$ cat config.mk
export PLATFORM = asap7
export DESIGN_NAME = ringosc_meter
export DESIGN_NICKNAME = d
export VERILOG_FILES = /design/src/rtl/ringosc_pkg.sv /design/src/rtl/osc_edge_sync.sv /design/src/rtl/ringosc_meter.sv
export SDC_FILE = /design/constraint.sdc
export NUM_CORES = 1
export LEC_CHECK = 0
export BUFFER_PORTS_ARGS = -buffer_cell BUFx2_ASAP7_75t_R
export CELL_PAD_IN_SITES_DETAIL_PLACEMENT = 1
export CELL_PAD_IN_SITES_GLOBAL_PLACEMENT = 1
export CORE_UTILIZATION = 47
export CORNER = WC
export DETAILED_ROUTE_END_ITERATION = 7
export GPL_ROUTABILITY_DRIVEN = 0
export PLACE_DENSITY = 0.79
export SYNTH_ARGS = -nofsm -noshare
export SYNTH_HDL_FRONTEND = slang
export SYNTH_SLANG_ARGS = --single-unit
export TNS_END_PERCENT = 5
$ cat constraint.sdc
# times in ps, capacitances in fF
create_clock -name clk -period 620 [get_ports clk]
set_clock_uncertainty 20 [all_clocks]
set_input_delay 31 -clock clk [delete_from_list [all_inputs] [get_ports clk]]
set_output_delay 31 -clock clk [all_outputs]
set_load 10 [all_outputs]
$ cat src/rtl/ringosc_pkg.sv
// rtl/ringosc_pkg.sv - shared types and default constants for the ring oscillator meter
package ringosc_pkg;

  typedef enum logic [1:0] {
    IDLE    = 2'd0,
    SETTLE  = 2'd1,
    MEASURE = 2'd2,
    DONE    = 2'd3
  } meter_state_t;

  localparam int CNT_W_DEF      = 16;
  localparam int GATE_W_DEF     = 16;
  localparam int SETTLE_CYC_DEF = 8;

  // Width of a down-counter that is loaded with n-1 and runs to zero.
  function automatic int settle_cnt_width(input int n);
    return (n <= 2) ? 1 : $clog2(n);
  endfunction

endpackage

$ cat src/rtl/osc_edge_sync.sv
// rtl/osc_edge_sync.sv - 2-FF synchronizer plus history register and rising-edge pulse
module osc_edge_sync (
  input  logic clk,
  input  logic rst,
  input  logic osc_in,
  output logic edge_pulse
);

  logic s1_q, s1_d;
  logic s2_q, s2_d;
  logic s3_q, s3_d;

  always_comb begin
    s1_d = osc_in;
    s2_d = s1_q;
    s3_d = s2_q;
  end

  always_ff @(posedge clk) begin
    if (rst) begin
      s1_q <= 1'b0;
      s2_q <= 1'b0;
      s3_q <= 1'b0;
    end else begin
      s1_q <= s1_d;
      s2_q <= s2_d;
      s3_q <= s3_d;
    end
  end

  assign edge_pulse = s2_q & ~s3_q;

endmodule

$ cat src/rtl/ringosc_meter.sv
// rtl/ringosc_meter.sv - ring oscillator frequency meter: enable, settle, gated edge count
module ringosc_meter
  import ringosc_pkg::*;
#(
  parameter int CNT_W      = CNT_W_DEF,
  parameter int GATE_W     = GATE_W_DEF,
  parameter int SETTLE_CYC = SETTLE_CYC_DEF
) (
  input  logic              clk,
  input  logic              rst,
  input  logic              start,
  input  logic [GATE_W-1:0] gate_cycles,
  input  logic              osc_in,
  output logic              osc_en,
  output logic              busy,
  output logic              done,
  output logic [CNT_W-1:0]  count,
  output logic              overflow
);

  localparam int SETTLE_W = settle_cnt_width(SETTLE_CYC);
  localparam logic [SETTLE_W-1:0] SETTLE_LOAD = SETTLE_W'(SETTLE_CYC - 1);

  logic edge_pulse;

  meter_state_t        state_q, state_d;
  logic [SETTLE_W-1:0] settle_cnt_q, settle_cnt_d;
  logic [GATE_W-1:0]   gate_cnt_q, gate_cnt_d;
  logic [CNT_W-1:0]    acc_q, acc_d;
  logic                acc_ovf_q, acc_ovf_d;
  logic [CNT_W-1:0]    count_q, count_d;
  logic                overflow_q, overflow_d;
  logic                osc_en_q, osc_en_d;
  logic                busy_q, busy_d;
  logic                done_q, done_d;

  logic [CNT_W-1:0]    acc_inc;
  logic                acc_ovf_inc;

  osc_edge_sync u_sync (
    .clk        (clk),
    .rst        (rst),
    .osc_in     (osc_in),
    .edge_pulse (edge_pulse)
  );

  // Saturating accumulate; the sticky flag records any increment attempted at all-ones.
  always_comb begin
    acc_inc     = acc_q;
    acc_ovf_inc = acc_ovf_q;
    if (edge_pulse) begin
      if (&acc_q) acc_ovf_inc = 1'b1;
      else        acc_inc     = acc_q + CNT_W'(1);
    end
  end

  always_comb begin
    state_d      = state_q;
    settle_cnt_d = settle_cnt_q;
    gate_cnt_d   = gate_cnt_q;
    acc_d        = acc_q;
    acc_ovf_d    = acc_ovf_q;
    count_d      = count_q;
    overflow_d   = overflow_q;

    unique case (state_q)
      IDLE: begin
        if (start) begin
          gate_cnt_d   = gate_cycles;
          acc_d        = '0;
          acc_ovf_d    = 1'b0;
          settle_cnt_d = SETTLE_LOAD;
          state_d      = SETTLE;
        end
      end
      SETTLE: begin
        if (settle_cnt_q == '0) begin
          if (gate_cnt_q == '0) begin
            count_d    = acc_q;
            overflow_d = acc_ovf_q;
            state_d    = DONE;
          end else begin
            state_d = MEASURE;
          end
        end else begin
          settle_cnt_d = settle_cnt_q - SETTLE_W'(1);
        end
      end
      MEASURE: begin
        acc_d      = acc_inc;
        acc_ovf_d  = acc_ovf_inc;
        gate_cnt_d = gate_cnt_q - GATE_W'(1);
        // The last gate cycle's edge is folded straight into the loaded result.
        if (gate_cnt_q == GATE_W'(1)) begin
          count_d    = acc_inc;
          overflow_d = acc_ovf_inc;
          state_d    = DONE;
        end
      end
      DONE: begin
        state_d = IDLE;
      end
      default: begin
        state_d = IDLE;
      end
    endcase

    osc_en_d = (state_d == SETTLE) || (state_d == MEASURE);
    busy_d   = (state_d != IDLE);
    done_d   = (state_d == DONE);
  end

  always_ff @(posedge clk) begin
    if (rst) begin
      state_q      <= IDLE;
      settle_cnt_q <= '0;
      gate_cnt_q   <= '0;
      acc_q        <= '0;
      acc_ovf_q    <= 1'b0;
      count_q      <= '0;
      overflow_q   <= 1'b0;
      osc_en_q     <= 1'b0;
      busy_q       <= 1'b0;
      done_q       <= 1'b0;
    end else begin
      state_q      <= state_d;
      settle_cnt_q <= settle_cnt_d;
      gate_cnt_q   <= gate_cnt_d;
      acc_q        <= acc_d;
      acc_ovf_q    <= acc_ovf_d;
      count_q      <= count_d;
      overflow_q   <= overflow_d;
      osc_en_q     <= osc_en_d;
      busy_q       <= busy_d;
      done_q       <= done_d;
    end
  end

  assign osc_en   = osc_en_q;
  assign busy     = busy_q;
  assign done     = done_q;
  assign count    = count_q;
  assign overflow = overflow_q;

endmodule

$ cat asap7_excerpts/config.mk
# Some lines of asap7/config.mk
# The design's config.mk overrides what is set with ?=.
export DONT_USE_CELLS          = *x1p*_ASAP7* *xp*_ASAP7*
export DONT_USE_CELLS          += SDF* ICG*
export IO_PLACER_H             ?= M4
export IO_PLACER_V             ?= M5
export MIN_ROUTING_LAYER       ?= M2
export MIN_CLK_ROUTING_LAYER   ?= M4
export MAX_ROUTING_LAYER       ?= M7
$ cat asap7_excerpts/tech.lef
# Some lines of asap7/lef/asap7_tech_1x_201209.lef
LAYER M2
  TYPE ROUTING ;
  DIRECTION HORIZONTAL ;
  WIDTH 0.018 ;
  PITCH 0.045 0.036 ;
END M2
LAYER M3
  TYPE ROUTING ;
  DIRECTION VERTICAL ;
  PITCH 0.036 ;
  WIDTH 0.018 ;
END M3
LAYER M4
  TYPE ROUTING ;
  DIRECTION HORIZONTAL ;
  PITCH 0.048 ;
  WIDTH 0.024 ;
END M4
LAYER M5
  TYPE ROUTING ;
  DIRECTION VERTICAL ;
  PITCH 0.048 ;
  WIDTH 0.024 ;
END M5
LAYER M6
  TYPE ROUTING ;
  DIRECTION HORIZONTAL ;
  PITCH 0.064 ;
  WIDTH 0.032 ;
END M6
LAYER M7
  TYPE ROUTING ;
  DIRECTION VERTICAL ;
  PITCH 0.064 ;
  WIDTH 0.032 ;
  TYPE ROUTING ;
  DIRECTION VERTICAL ;
END M7
# Some lines of asap7/lef/asap7sc7p5t_28_R_1x_220121a.lef
SITE asap7sc7p5t
  CLASS CORE ;
  SIZE 0.054 BY 0.270 ;
END asap7sc7p5t
$ cat asap7_excerpts/setRC.tcl
# Some lines of asap7/setRC.tcl
# Resistance in kohm and capacitance in fF, per um of wire. Final timing uses extracted values instead.
set_layer_rc -layer M2 -resistance 4.62311E-02 -capacitance 1.84542E-01
set_layer_rc -layer M3 -resistance 3.63251E-02 -capacitance 1.53955E-01
set_layer_rc -layer M4 -resistance 2.03083E-02 -capacitance 1.89434E-01
set_layer_rc -layer M5 -resistance 1.93005E-02 -capacitance 1.71593E-01
set_layer_rc -layer M6 -resistance 1.18619E-02 -capacitance 1.76146E-01
set_layer_rc -layer M7 -resistance 1.25311E-02 -capacitance 1.47030E-01
set_wire_rc -signal -resistance 3.23151E-02 -capacitance 1.73323E-01
set_wire_rc -clock -resistance 5.13971E-02 -capacitance 1.44549E-01
$ cat asap7_excerpts/cells.lib
/* Parts of the Liberty data used for synthesis and timing (excerpt, values as in the source). It
   holds, for a selection of cell families, the type with the most instances after synthesis of run
   1. Some cells of the worst setup path after layout of run 1 are included. Delay tables are given
   for some arcs of that path, cut to the rows and columns near its slews and loads. Of an arc's
   conditions, only those that set its delay on the path are kept. The other tables are samples, cut
   to their first index points. All files have the units and conditions of the first. Everything
   else is left out. */
/* asap7/lib/NLDM/asap7sc7p5t_AO_RVT_SS_nldm_211120.lib.gz */
library (asap7sc7p5t_AO_RVT_SS_nldm_211120) {
  delay_model : table_lookup;
  capacitive_load_unit (1,ff);
  leakage_power_unit : "1pW";
  time_unit : "1ps";
  voltage_unit : "1V";
  nom_temperature : 100;
  nom_voltage : 0.63;
  operating_conditions (PVT_0P63V_100C) {
    process : 1;
    temperature : 100;
    voltage : 0.63;
  }
  lu_table_template (delay_template_7x7_x1) {
    variable_1 : input_net_transition;
    variable_2 : total_output_net_capacitance;
  }
  power_lut_template (power_template_7x7_x1) {
    variable_1 : input_transition_time;
    variable_2 : total_output_net_capacitance;
  }
  cell (AO21x1_ASAP7_75t_R) {
    area : 0.08748;
    leakage_power () {
      value : 1595.57;
    }
    pin (Y) {
      direction : output;
      function : "(A1 * A2) + (B)";
      internal_power () {
        related_pin : "B";
        when : "(!A1 * !A2)";
        rise_power (power_template_7x7_x1) {
          index_1 ("5, 10, 20");
          index_2 ("0.72, 1.44");
          values ( \
            "0.0825674, 0.085276", \
            "0.0801757, 0.0829891", \
            "0.0757783, 0.0782676" \
          );
        }
      }
    }
    pin (A1) {
      direction : input;
      capacitance : 0.514506;
      rise_capacitance : 0.514506;
      fall_capacitance : 0.50706;
    }
    pin (A2) {
      direction : input;
      capacitance : 0.528252;
      rise_capacitance : 0.528014;
      fall_capacitance : 0.528252;
    }
    pin (B) {
      direction : input;
      capacitance : 0.529141;
      rise_capacitance : 0.525341;
      fall_capacitance : 0.529141;
    }
  }
  cell (AOI21x1_ASAP7_75t_R) {
    area : 0.11664;
    pin (Y) {
      direction : output;
      function : "(!A1 * !B) + (!A2 * !B)";
      timing () {
        related_pin : "A2";
        timing_sense : negative_unate;
        timing_type : combinational;
        cell_rise (delay_template_7x7_x1) {
          index_1 ("5, 10, 20");
          index_2 ("0.36, 0.72");
          values ( \
            "12.5109, 14.838", \
            "13.9075, 16.2542", \
            "16.424, 18.8221" \
          );
        }
      }
    }
    pin (A1) {
      direction : input;
      capacitance : 1.02945;
      rise_capacitance : 1.02081;
      fall_capacitance : 1.02945;
    }
    pin (A2) {
      direction : input;
      capacitance : 0.885352;
      rise_capacitance : 0.885352;
      fall_capacitance : 0.883103;
    }
    pin (B) {
      direction : input;
      capacitance : 1.06635;
      rise_capacitance : 1.06635;
      fall_capacitance : 1.06424;
    }
  }
}
/* asap7/lib/NLDM/asap7sc7p5t_INVBUF_RVT_SS_nldm_220122.lib.gz */
library (asap7sc7p5t_INVBUF_RVT_SS_nldm_211120) {
  lu_table_template (delay_template_7x7_x1) {
    variable_1 : input_net_transition;
    variable_2 : total_output_net_capacitance;
  }
  cell (BUFx2_ASAP7_75t_R) {
    area : 0.0729;
    leakage_power () {
      value : 1885.9;
    }
    pin (Y) {
      direction : output;
      function : "A";
      timing () {
        related_pin : "A";
        timing_sense : positive_unate;
        timing_type : combinational;
        cell_fall (delay_template_7x7_x1) {
          index_1 ("40, 80, 160");
          index_2 ("2.88, 5.76, 11.52");
          values ( \
            "44.6455, 52.5143, 66.8659", \
            "56.051, 64.2226, 78.8034", \
            "71.0918, 79.6918, 94.6481" \
          );
        }
      }
    }
    pin (A) {
      direction : input;
      capacitance : 0.5065;
      rise_capacitance : 0.5065;
      fall_capacitance : 0.506375;
    }
  }
  cell (INVx1_ASAP7_75t_R) {
    area : 0.04374;
    leakage_power () {
      value : 707.158;
    }
    pin (Y) {
      direction : output;
      function : "!A";
    }
    pin (A) {
      direction : input;
      capacitance : 0.578766;
      rise_capacitance : 0.578766;
      fall_capacitance : 0.578112;
    }
  }
}
/* asap7/lib/NLDM/asap7sc7p5t_OA_RVT_SS_nldm_211120.lib.gz */
library (asap7sc7p5t_OA_RVT_SS_nldm_211120) {
  lu_table_template (delay_template_7x7_x1) {
    variable_1 : input_net_transition;
    variable_2 : total_output_net_capacitance;
  }
  cell (OA21x2_ASAP7_75t_R) {
    area : 0.10206;
    leakage_power () {
      value : 2495.68;
    }
    pin (Y) {
      direction : output;
      function : "(A1 * B) + (A2 * B)";
      timing () {
        related_pin : "B";
        timing_sense : positive_unate;
        timing_type : combinational;
        when : "(A1 * !A2)";
        cell_fall (delay_template_7x7_x1) {
          index_1 ("40, 80, 160");
          index_2 ("1.44, 2.88, 5.76");
          values ( \
            "37.3183, 41.8519, 49.6834", \
            "47.5286, 52.336, 60.3197", \
            "60.8769, 66.2162, 74.7021" \
          );
        }
      }
    }
    pin (A1) {
      direction : input;
      capacitance : 0.513005;
      rise_capacitance : 0.508331;
      fall_capacitance : 0.513005;
    }
    pin (A2) {
      direction : input;
      capacitance : 0.542924;
      rise_capacitance : 0.542924;
      fall_capacitance : 0.542145;
    }
    pin (B) {
      direction : input;
      capacitance : 0.531608;
      rise_capacitance : 0.531608;
      fall_capacitance : 0.525547;
    }
  }
}
/* asap7/lib/NLDM/asap7sc7p5t_SEQ_RVT_SS_nldm_220123.lib */
library (asap7sc7p5t_SEQ_RVT_SS_nldm_220123) {
  lu_table_template (delay_template_7x7) {
    variable_1 : input_net_transition;
    variable_2 : total_output_net_capacitance;
  }
  power_lut_template (passive_power_template_7x1) {
    variable_1 : input_transition_time;
  }
  cell (DFFHQNx1_ASAP7_75t_R) {
    area : 0.2916;
    leakage_power () {
      value : 3148.24;
    }
    pin (QN) {
      direction : output;
      function : "IQN";
      timing () {
        related_pin : "CLK";
        timing_sense : non_unate;
        timing_type : rising_edge;
        cell_fall (delay_template_7x7) {
          index_1 ("20, 40, 80");
          index_2 ("0.72, 1.44, 2.88, 5.76");
          values ( \
            "74.375, 82.6789, 95.7604, 114.813", \
            "81.2066, 89.5065, 102.591, 121.647", \
            "91.8459, 100.137, 113.216, 132.27" \
          );
        }
      }
    }
    pin (CLK) {
      direction : input;
      capacitance : 0.446638;
      rise_capacitance : 0.446567;
      fall_capacitance : 0.446638;
      internal_power () {
        when : "(!D * !QN)";
        fall_power (passive_power_template_7x1) {
          index_1 ("5, 10");
          values ( \
            "0.451302, 0.449199" \
          );
        }
      }
    }
    pin (D) {
      direction : input;
      capacitance : 0.524726;
      rise_capacitance : 0.524726;
      fall_capacitance : 0.518657;
    }
    ff (IQN,IQNN) {
      clocked_on : "CLK";
      next_state : "!D";
    }
  }
}
/* asap7/lib/NLDM/asap7sc7p5t_SIMPLE_RVT_SS_nldm_211120.lib.gz */
library (asap7sc7p5t_SIMPLE_RVT_SS_nldm_211120) {
  lu_table_template (delay_template_7x7_x1) {
    variable_1 : input_net_transition;
    variable_2 : total_output_net_capacitance;
  }
  cell (OR5x2_ASAP7_75t_R) {
    area : 0.13122;
    pin (Y) {
      direction : output;
      function : "(A) + (B) + (C) + (D) + (E)";
      timing () {
        related_pin : "D";
        timing_sense : positive_unate;
        timing_type : combinational;
        cell_fall (delay_template_7x7_x1) {
          index_1 ("40, 80");
          index_2 ("2.88, 5.76, 11.52");
          values ( \
            "100.117, 112.712, 132.496", \
            "105.874, 118.489, 138.252" \
          );
        }
      }
    }
    pin (A) {
      direction : input;
      capacitance : 0.482378;
      rise_capacitance : 0.482378;
      fall_capacitance : 0.475361;
    }
    pin (B) {
      direction : input;
      capacitance : 0.432073;
      rise_capacitance : 0.428502;
      fall_capacitance : 0.432073;
    }
    pin (C) {
      direction : input;
      capacitance : 0.430421;
      rise_capacitance : 0.424835;
      fall_capacitance : 0.430421;
    }
    pin (D) {
      direction : input;
      capacitance : 0.432765;
      rise_capacitance : 0.425255;
      fall_capacitance : 0.432765;
    }
    pin (E) {
      direction : input;
      capacitance : 0.470521;
      rise_capacitance : 0.460639;
      fall_capacitance : 0.470521;
    }
  }
}
* After elaboration in Yosys (flattened, before gate mapping)
Index checks and enable logic that the tools add are counted.
** Storage, ports and cells
- Output and inout bits :: 20
- Bits of input ports :: 20
- Register bits after elaboration :: 61
- Word-level logic and storage cells :: 68
** Cells by class
- Add/sub/neg operators :: 3
- Reductions and logical operators :: 12
- Bitwise logic cells :: 2
- Multiplexer cells :: 26
- Eq/ne operators :: 12
** Operators with widths (number)
- 16-bit 2-to-1 mux :: 7
- 16-bit one-hot mux with 2 select lines :: 3
- 16-bit by 1-bit adder with 16-bit output, second input constant :: 1
- 16-bit by 1-bit equality test with 1-bit output, second input constant :: 1
- 16-bit zero test :: 1
- 16-bit AND reduction :: 1
- 16-bit by 1-bit subtractor with 16-bit output, second input constant :: 1
- 2-bit inequality test, second input constant :: 5
- 2-bit equality test, second input constant :: 4
- 2-bit one-hot mux with 4 select lines :: 1
- 2-bit nonzero test :: 4
- 1-bit 2-to-1 mux :: 7
- 2-bit 2-to-1 mux :: 3
- 3-bit 2-to-1 mux :: 2
- 3-bit one-hot mux with 2 select lines :: 1
- 2-bit by 1-bit equality test with 1-bit output, second input constant :: 2
- 1-bit one-hot mux with 2 select lines :: 2
- 4-bit AND reduction :: 1
- 3-bit zero test :: 1
- 3-bit AND reduction :: 1
- 3-bit by 1-bit subtractor with 3-bit output, second input constant :: 1
- 2-bit zero test :: 1
- 2-bit AND reduction :: 1
- 1-bit bitwise AND :: 1
- other kinds (2) :: 2

* Longest topological paths before layout
Gate-level depths: netlist of run 1.
- Depth in word-level cells :: 6
- Gate-level depth with buffers :: 8
- Gate-level depth less buffers :: 5

* Cells and area by module
A second synthesis of run 1 with hierarchy kept.
** Second synthesis, totals
- Cell total of the unflattened synthesis :: 403
- Area total of the unflattened synthesis :: 50.505 µm²
** Modules (own cells, without submodules)
- ringosc_meter :: area each 49.062 µm², cells an instance 394, times used 1, seq. area each 16.913 µm²
- osc_edge_sync :: area each 1.443 µm², cells an instance 9, times used 1, seq. area each 0.875 µm²

* Least setup slack after synthesis of run 1
Ideal clock, no wire load.
- Path type :: register -> register
- From :: register acc_q[0]
- To :: register count_q[11] (netlist: count[11])
- Path buffers :: 1
- Library setup time :: 30.0 ps
- Arrival :: 462.9 ps
- Path slack :: 107.1 ps
- Stages on the path, launching flop included :: 7
- Period minus slack after synthesis :: 512.9 ps
- Data required time :: 570.0 ps
- Path through :: DFFHQNx1 > OR5x2 > OR5x2 > OR3x1 > BUFx6f > OA211x2 > AOI21x1
** Between the ends
- Word-level cells in the longest chain between the ends :: 5
- Elaborated cells on any way between the ends :: 6
- Those cells by class :: 1 x add/sub; 4 x mux; 1 x reduce/logical
** Ends and longest elaborated chain
- start, declared :: RTL line ringosc_meter.sv:29 : logic [CNT_W-1:0] acc_q, acc_d;
- start signal, assigned :: RTL line ringosc_meter.sv:118 : acc_q <= '0;
- start signal, assigned :: RTL line ringosc_meter.sv:129 : acc_q <= acc_d;
- 16-bit by 1-bit adder with 16-bit output / 16-bit AND reduction (equally long branches) :: RTL line ringosc_meter.sv:53, ringosc_meter.sv:52
- 16-bit 2-to-1 mux * :: RTL line ringosc_meter.sv:52 : if (&acc_q) acc_ovf_inc = 1'b1;
- 16-bit 2-to-1 mux * :: RTL line ringosc_meter.sv:51 : if (edge_pulse) begin
- 16-bit 2-to-1 mux * :: RTL line ringosc_meter.sv:94 : if (gate_cnt_q == GATE_W'(1)) begin
- 16-bit one-hot mux with 2 select lines * :: RTL line ringosc_meter.sv:66 : unique case (state_q)
- end signal, assigned :: RTL line ringosc_meter.sv:131 : count_q <= count_d;
- end, declared :: RTL line ringosc_meter.sv:31 : logic [CNT_W-1:0] count_q, count_d;
Every way passes the cells marked *; elsewhere a longest branch is shown, timed or not. The select of a mux whose other input is x is not followed.
A chain may end at the register's enable or synchronous reset.

* Final worst setup path of run 1
- From :: register acc_q[3]
- To :: register acc_q[10]
** Between the ends
- Word-level cells in the longest chain between the ends :: 4
- Elaborated cells on any way between the ends :: 5
- Those cells by class :: 1 x add/sub; 3 x mux; 1 x reduce/logical
** Ends and longest elaborated chain (RTL line)
- 16-bit by 1-bit adder with 16-bit output / 16-bit AND reduction (equally long branches) :: ringosc_meter.sv:53, ringosc_meter.sv:52
- 16-bit 2-to-1 mux * :: ringosc_meter.sv:52
- 16-bit 2-to-1 mux * :: ringosc_meter.sv:51
- 16-bit one-hot mux with 2 select lines * :: ringosc_meter.sv:66
Every way passes the cells marked *; elsewhere a longest branch is shown, timed or not.

* Cells and area after synthesis of run 1, for the excerpt's cell types
** Cells by type
- DFFHQNx1 :: number 61, total area 17.788 µm²
- INVx1 :: number 54, total area 2.362 µm²
- AO21x1 :: number 29, total area 2.537 µm²
- BUFx2 :: number 26, total area 1.895 µm²
- AOI21x1 :: number 25, total area 2.916 µm²
- OA21x2 :: number 20, total area 2.041 µm²
- OR5x2 :: number 4, total area 0.525 µm²
- types not in the excerpt (28) :: number 200, total area 23.343 µm²
- total :: number 419, total area 53.407 µm²

* Cell delays on the worst setup path of the routed design of run 1
Loads are pin plus wire capacitance. Wire resistance can move a delay away from a plain table lookup.
** Launch
- Path type :: register -> register
- Launch clock arrival :: 97.5 ps
** Arcs
- DFFHQNx1 :: arc CLK to QN, transitions rise to fall, input wire delay 0.0 ps, input slew 53.6 ps, output load 2.82 fF, arc delay 105.6 ps
- OR5x2 :: arc D to Y, transitions fall to fall, input wire delay 0.3 ps, input slew 54.7 ps, output load 3.28 fF, arc delay 103.7 ps
- OR5x2 :: arc C to Y, transitions fall to fall, input wire delay 0.6 ps, input slew 43.7 ps, output load 4.83 fF, arc delay 106.6 ps
- OR3x1 :: arc B to Y, transitions fall to fall, input wire delay 0.7 ps, input slew 53.8 ps, output load 7.39 fF, arc delay 90.4 ps
- BUFx2 :: arc A to Y, transitions fall to fall, input wire delay 1.4 ps, input slew 88.1 ps, output load 6.89 fF, arc delay 67.9 ps
- OA21x2 :: arc B to Y, transitions fall to fall, input wire delay 1.5 ps, input slew 45.5 ps, output load 1.12 fF, arc delay 37.7 ps
- AOI21x1 :: arc A2 to Y, transitions fall to rise, input wire delay 0.1 ps, input slew 16.0 ps, output load 0.69 fF, arc delay 17.6 ps
** End of the path
- Arrival :: 631.6 ps
- Data required time :: 672.9 ps
- Path slack :: 41.4 ps

==> run metrics, run 1 <==
RSZ-0062 raised after global routing no; Post-CTS Resized 0; final antenna-violating net count 0; share of layout cells above drive strength 1 37.75%; final period utilization just over 90%; most frequent cell after synthesis DFFHQNx1; largest net degree at the start of global routing 28; Syn Nets about 440; Starting Density 47.92%; simple logic cell fraction of the synthesized area between 20% and 30%; Pleak around 760 nW; #FFs+latches synth 61; DRC 0; FMAX roughly 1700 MHz; Skew-Pair Late Insertion Delay roughly 98 ps; placed cell area roughly 57 µm²; worst slew pin tran around 230 ps; Critical Path AT ~630 ps; Post-CTS Setup Bufs 0; IO Port Bufs 39; Routed wire per std cell 2.097 µm; ys flop type DFFHQNx1; hold worst-path end u_sync.s1_q$_SDFF_PP0_; DRT Wirelength ~1.2 mm; Seq/Total Area, Yosys between 30% and 40%; dominant cells by area after synthesis DFFHQNx1 33%, AOI21x1 5.5%, AOI211x1 5.2%, AO21x1 4.8%, INVx1 4.4%; pwr/cell area approximately 4600 nW/µm²; Reg clk slew, reported paths approximately 54 ps; initial DRC count 82; Final Hold Violating Endpoints 0; clk sink count between 60 and 70; die area between 150 and 200 µm²; vias around 4,200; fin area 62.64 µm²; min Tclk post-route between 500 and 600 ps; FF-to-FF Start acc_q[3]$_SDFFE_PP0P_; CP Capture Type register; # hold bufs at CTS 39; final setup TNS 0 ps; All-Layer GR Usage under 10%; CTS tree built; hold path depth 5; n_diodes 0; synthesized-area fraction occupied by xor and xnor cells 2.703%; RR Endpoint acc_q[10]$_SDFFE_PP0P_; row count 39; area grow syn2layout 17.28%; Remaining Overflow, GRT 0; post-synthesis adder-cell area fraction 0%; CTS buffer count 9; CTS HTree Levels 3; Cell variety after synth 35; Die Y-Extent 12.66 µm; ys async rst share 0%; Cells after Synth roughly 420; Synth Cell Area ~53 µm²; via/cell ratio roughly 7.3; IO Pins 40; run status finished clean; syn avg cell area 0.1275 µm²; FILL cells between 800 and 900; CP Max Fanout 10; Die X ~13 µm; Final Net Count about 500; Max-slew headroom about 27%; VDD IR max 0.002199 V; core area ~110 µm²; Startpoint Class register; first-pass GRT wire length roughly 2 mm; largest family of logic cells by synthesized area compound AO/OA/AOI/OAI gates; CTS max path bufs 2; Crit Path Class register to register; dpl hpwl about 840 µm; Synth warnings 1; worst reg2reg path depth 6; DR pass1 iterations 4; cell taking the most area after synthesis DFFHQNx1; fin. max-slew vios 0; vias in the first global route ~4,200; setup violators final 0; Critical Path RT roughly 670 ps; Worst Hold Class input port to register; Max-cap violations 0; post-synthesis compound-gate area fraction 30.88%; Yosys top cell area share about 33%; root buf cell BUFx2; Reg2Reg Setup Slack 41 ps; leading cell types by count after synthesis 61 x DFFHQNx1, 54 x INVx1, 29 x AO21x1; HP Start osc_in
==> registers in the layout (all words and copies together), names as in the netlist <==
name          count
count            16
u_sync.s2_q       1
u_sync.s1_q       1
busy              1
acc_q            16
overflow          1
u_sync.s3_q       1
settle_cnt_q      3
done              1
gate_cnt_q       16
osc_en            1
acc_ovf_q         1
state_q           2
==> layout by cell type (no fill, tap or decap), drive strengths merged, types with 6 or more instances in the layout <==
master	count
BUF	106
AND4	16
OR3	13
OR5	8
AO221	7
OA211	7
OA21	20
OAI21	9
XNOR2	9
DFFHQN	61
OR2	15
OR4	12
AOI211	16
AO21	29
AND3	18
NOR2	14
AOI221	9
AO32	6
AOI21	25
AND2	15
INV	55
NAND2	16
==> layout make-up <==
type                       instances  area, µm²  area share (%)
tap                               78      2.274           3.631
clock inverter                     1    0.07290          0.1164
sequential                        61      17.79           28.40
multi-input combinational        276      30.95           49.42
timing repair buffer              91      6.692           10.68
clock buffer                      15      2.493           3.980
inverter                          54      2.362           3.771
==> power breakdown <==
part | internal, W | switching (W) | leakage, nW
clock | 0.0000626 | 0.0000361 | 49.6
combinational | 0.0000309 | 0.0000477 | 548
sequential | 0.000103 | 0.00000708 | 161
total | 0.000197 | 0.0000909 | 759
==> logic make-up (layout without fill, tap and decap cells) <==
group / Yosys count / after routing
and+or+nand+nor: 134 / 134
buffers and inverters: 82 / 161
DFF: 61 / 61
xor gates and xnor gates: 9 / 9
AOI/OAI and AO/OA: 133 / 133
==> how the worst max path moves through the flow <==
stage	start	endpoint	slack [ps]	depth (start not counted)
after floorplan	acc_q[0]$_SDFFE_PP0P_	count[11]$_SDFFE_PP0P_	107	6
after global placement	acc_q[1]$_SDFFE_PP0P_	acc_q[10]$_SDFFE_PP0P_	61	6
after detailed placement	acc_q[1]$_SDFFE_PP0P_	acc_q[10]$_SDFFE_PP0P_	58	6
after CTS	acc_q[3]$_SDFFE_PP0P_	acc_q[10]$_SDFFE_PP0P_	46	6
after global routing	acc_q[3]$_SDFFE_PP0P_	count[5]$_SDFFE_PP0P_	25	6
final	acc_q[3]$_SDFFE_PP0P_	acc_q[10]$_SDFFE_PP0P_	41	6
==> metrics by stage <==
step / cells / total power [W] / utilization [%] / hold slack (ps) / worst slack (ps)
after floorplan: 419 / 0.0001780 / - / 20.63 / 107.1
after global placement: 521 / 0.0001888 / 51.35 / 46.18 / 61.13
after detailed placement: 521 / 0.0001898 / 51.35 / 46.60 / 58.19
after CTS: 576 / 0.0002890 / 56.20 / 5.974 / 45.66
after global routing: 576 / 0.0002966 / 56.20 / 0.5008 / 25.15
final: 576 / 0.0002883 / 56.20 / 11.70 / 41.38
==> worst max-delay path, stage by stage (launching register included) <==
cell	delay, ps
DFFHQNx1	106
OR5x2	104
OR5x2	107
OR3x1	90
BUFx2	68
OA21x2	38
AOI21x1	18
==> per-layer routing <==
layer,vias to the layer above,part of all wire (%),wire (µm),track usage (%)
M4,31,7.8,94,2.454
M1,1657,-,-,-
M5,0,3.0,36,3.270
M2,2329,40,488,21.78
M7,-,0,0,0
M3,191,49,589,19.08
M6,0,0,0,0
Note: power is estimated with default switching activity, not from simulation.
==> inputs of run 2 (changes only) <==
--- a/config.mk
+++ b/config.mk
@@ -8,11 +8,12 @@
 export BUFFER_PORTS_ARGS = -buffer_cell BUFx2_ASAP7_75t_R
 export CELL_PAD_IN_SITES_DETAIL_PLACEMENT = 1
 export CELL_PAD_IN_SITES_GLOBAL_PLACEMENT = 1
-export CORE_UTILIZATION = 47
+export CORE_UTILIZATION = 51
 export CORNER = WC
 export DETAILED_ROUTE_END_ITERATION = 7
 export GPL_ROUTABILITY_DRIVEN = 0
-export PLACE_DENSITY = 0.79
+export PLACE_DENSITY = 0.85
+export SLEW_MARGIN = 20
 export SYNTH_ARGS = -nofsm -noshare
 export SYNTH_HDL_FRONTEND = slang
 export SYNTH_SLANG_ARGS = --single-unit
==> constraint.sdc (replaced) <==
# times in ps, capacitances in fF
create_clock -name clk -period 680 [get_ports clk]
set_clock_uncertainty 20 [all_clocks]
set_input_delay 34 -clock clk [delete_from_list [all_inputs] [get_ports clk]]
set_output_delay 34 -clock clk [all_outputs]
set_load 10 [all_outputs]
==> run 2 against run 1 <==
Net effect: hold slack got worse by 1.5 ps; non-clock buffer count down 9; sequential power is 8% lower; combinational power shrank 11%; routed wire length grew 1.2%; final area is 3.2% lower; flip-flop and latch count did not move; core utilization is 3.3 points higher; die area decreased by 6.6%; power is 22% lower; maximum frequency shrank 5.4%; critical endpoint unchanged.
==> run metrics, run 2 (synthesis gave the netlist of run 1 again) <==
Post-Layout Cell Count 563 (was 576); CP Capture Type register (unchanged); Post-CTS Setup Bufs 0 (unchanged); highest-count cells in the layout ignoring fill and taps 94 x BUFx2, 61 x DFFHQNx1, 54 x INVx1 (was 98 x BUFx2, 61 x DFFHQNx1, 54 x INVx1); Final Net Count 504 (was 513); Placed Cells 510 (was 521); RSZ-0062 raised after global routing no (unchanged); DRC 0 (unchanged); Pleak 714.0 nW (was 758.6 nW); clk sink count 61 (unchanged); CTS tree built (unchanged); Worst Hold Class input port to register (unchanged); Reg2Reg Setup Slack 69 ps (was 41 ps); row count 37 (was 39); Routed wire per std cell 2.171 µm (was 2.097 µm); Startpoint Class register (unchanged); share of layout cells above drive strength 1 36.61% (was 37.75%); Skew-Pair Late Insertion Delay 96 ps (was 98 ps); min Tclk post-route 611.3 ps (was 578.6 ps); Worst path slowest cell DFFHQNx1 (was OR5x2); pwr/cell area 3711 nW/µm² (was 4604 nW/µm²); IO Pins 40 (unchanged); Critical Path RT 725 ps (was 673 ps); Reg clk slew, reported paths 50 ps (was 54 ps); CTS max path bufs 2 (unchanged); CTS HTree Levels 3 (unchanged); Die X 12.23 µm (was 12.66 µm); initial DRC count 103 (was 82); Critical Path AT 657 ps (was 632 ps); Crit Path Class register to register (unchanged); FILL cells 751 (was 813); root buf cell BUFx2 (unchanged); CP Max Fanout 11 (was 10); final antenna-violating net count 0 (unchanged); vias in the first global route 3,963 (was 4,195); worst slew pin tran 211.0 ps (was 232.3 ps); DRT Wirelength 1.222 mm (was 1.208 mm); n_diodes 0 (unchanged); All-Layer GR Usage 10.13% (was 9.547%); Post-CTS Resized 0 (unchanged); final period utilization 89.90% (was 93.33%); DR pass1 iterations 4 (unchanged); CP Cell Sequence OR5x2 > OR5x2 > OR3x1 > BUFx2 > OA21x2 > AOI21x1 (unchanged); Final Hold Violating Endpoints 0 (unchanged); vias 4,213 (was 4,208); run status finished clean (unchanged); VDD IR max 0.001624 V (was 0.002199 V); FF/Latch Area 17.79 µm² (unchanged); core area 102.0 µm² (was 111.5 µm²); Max-slew headroom 34.07% (was 27.40%); IO Port Bufs 39 (unchanged); RR Endpoint acc_q[10]$_SDFFE_PP0P_ (unchanged); fin. max-slew vios 0 (unchanged); FMAX 1636 MHz (was 1728 MHz); cell mode on critical path OR5x2 (unchanged); setup violators final 0 (unchanged); largest net degree at the start of global routing 27 (was 28); Die Y-Extent 12.23 µm (was 12.66 µm); # hold bufs at CTS 30 (was 39); dpl hpwl 825.7 µm (was 843.1 µm); area of the multi-input gates 30.95 µm² (unchanged); FF-to-FF Start acc_q[0]$_SDFFE_PP0P_ (was acc_q[3]$_SDFFE_PP0P_); area grow syn2layout 13.54% (was 17.28%); slowest stage delay, CP 119 ps (was 107 ps); Starting Density 52.38% (was 47.92%); hold worst-path end gate_cnt_q[11]$_SDFFE_PP0P_ (was u_sync.s1_q$_SDFF_PP0_); via/cell ratio 7.483 (was 7.306); die area 149.6 µm² (was 160.3 µm²); Max-cap violations 0 (unchanged); worst reg2reg path depth 6 (unchanged); first-pass GRT wire length 1.951 mm (was 1.995 mm); final setup TNS 0 ps (unchanged); Remaining Overflow, GRT 0 (unchanged); hold path depth 5 (unchanged); CTS buffer count 9 (unchanged); HP Start gate_cycles[11] (was osc_in); commonest non-fill, non-tap cell in the layout BUFx2 (unchanged)
-- run 2: area by class of cell --
cell class,count,share of cell area [%]
clock buffers,16,2.284
inverters,54,3.895
multi-input cells,276,51.05
flip-flops and latches,61,29.33
well taps,74,3.559
repair buffers,82,9.882
-- run 2: worst max-delay path by stage --
stage | startpoint | end | cells after the start
6_report | acc_q[0]$_SDFFE_PP0P_ | acc_q[10]$_SDFFE_PP0P_ | 6
3_5_place_dp | acc_q[0]$_SDFFE_PP0P_ | count[1]$_SDFFE_PP0P_ | 6
4_1_cts | acc_q[0]$_SDFFE_PP0P_ | acc_q[10]$_SDFFE_PP0P_ | 6
5_1_grt | acc_q[4]$_SDFFE_PP0P_ | count[1]$_SDFFE_PP0P_ | 6
2_1_floorplan | acc_q[0]$_SDFFE_PP0P_ | count[11]$_SDFFE_PP0P_ | 6
3_3_place_gp | acc_q[0]$_SDFFE_PP0P_ | overflow$_SDFFE_PP0P_ | 6
-- run 2: where the power goes --
group | internal, W | total, W | switching (W)
registers | 0.0000942 | 0.000101 | 0.00000682
logic | 0.0000271 | 0.0000705 | 0.0000429
clock network | 0.0000237 | 0.0000534 | 0.0000297
-- run 2: routing by layer --
layer | up-vias | global-route usage [%] | routed length [µm]
M7 | - | 0 | 0
M6 | 0 | 0 | 0
M5 | 0 | 3.261 | 31
M4 | 35 | 2.005 | 98
M3 | 230 | 20.46 | 603
M2 | 2309 | 23.53 | 487
M1 | 1639 | - | -
-- run 2: metrics by stage --
step	hold slack [ps]	worst slack (ps)	total power, W	utilization (%)	instance area [µm²]
floorplan	23.63	167.1	0.0001623	-	53.41
global placement	49.50	95.65	0.0001710	55.47	56.56
detailed placement	49.54	83.17	0.0001718	55.47	56.56
CTS	0.5406	75.27	0.0002247	58.97	60.13
global route	3.513	57.66	0.0002319	59.47	60.64
finish	10.23	68.66	0.0002250	59.47	60.64
-- run 2: worst max-delay path: cells and delay by family (launching register included) --
family,cells,cell delay [ps]
AOI/OAI and AO/OA,2,62
DFF,1,119
buffers and inverters,1,79
and+or+nand+nor,3,297
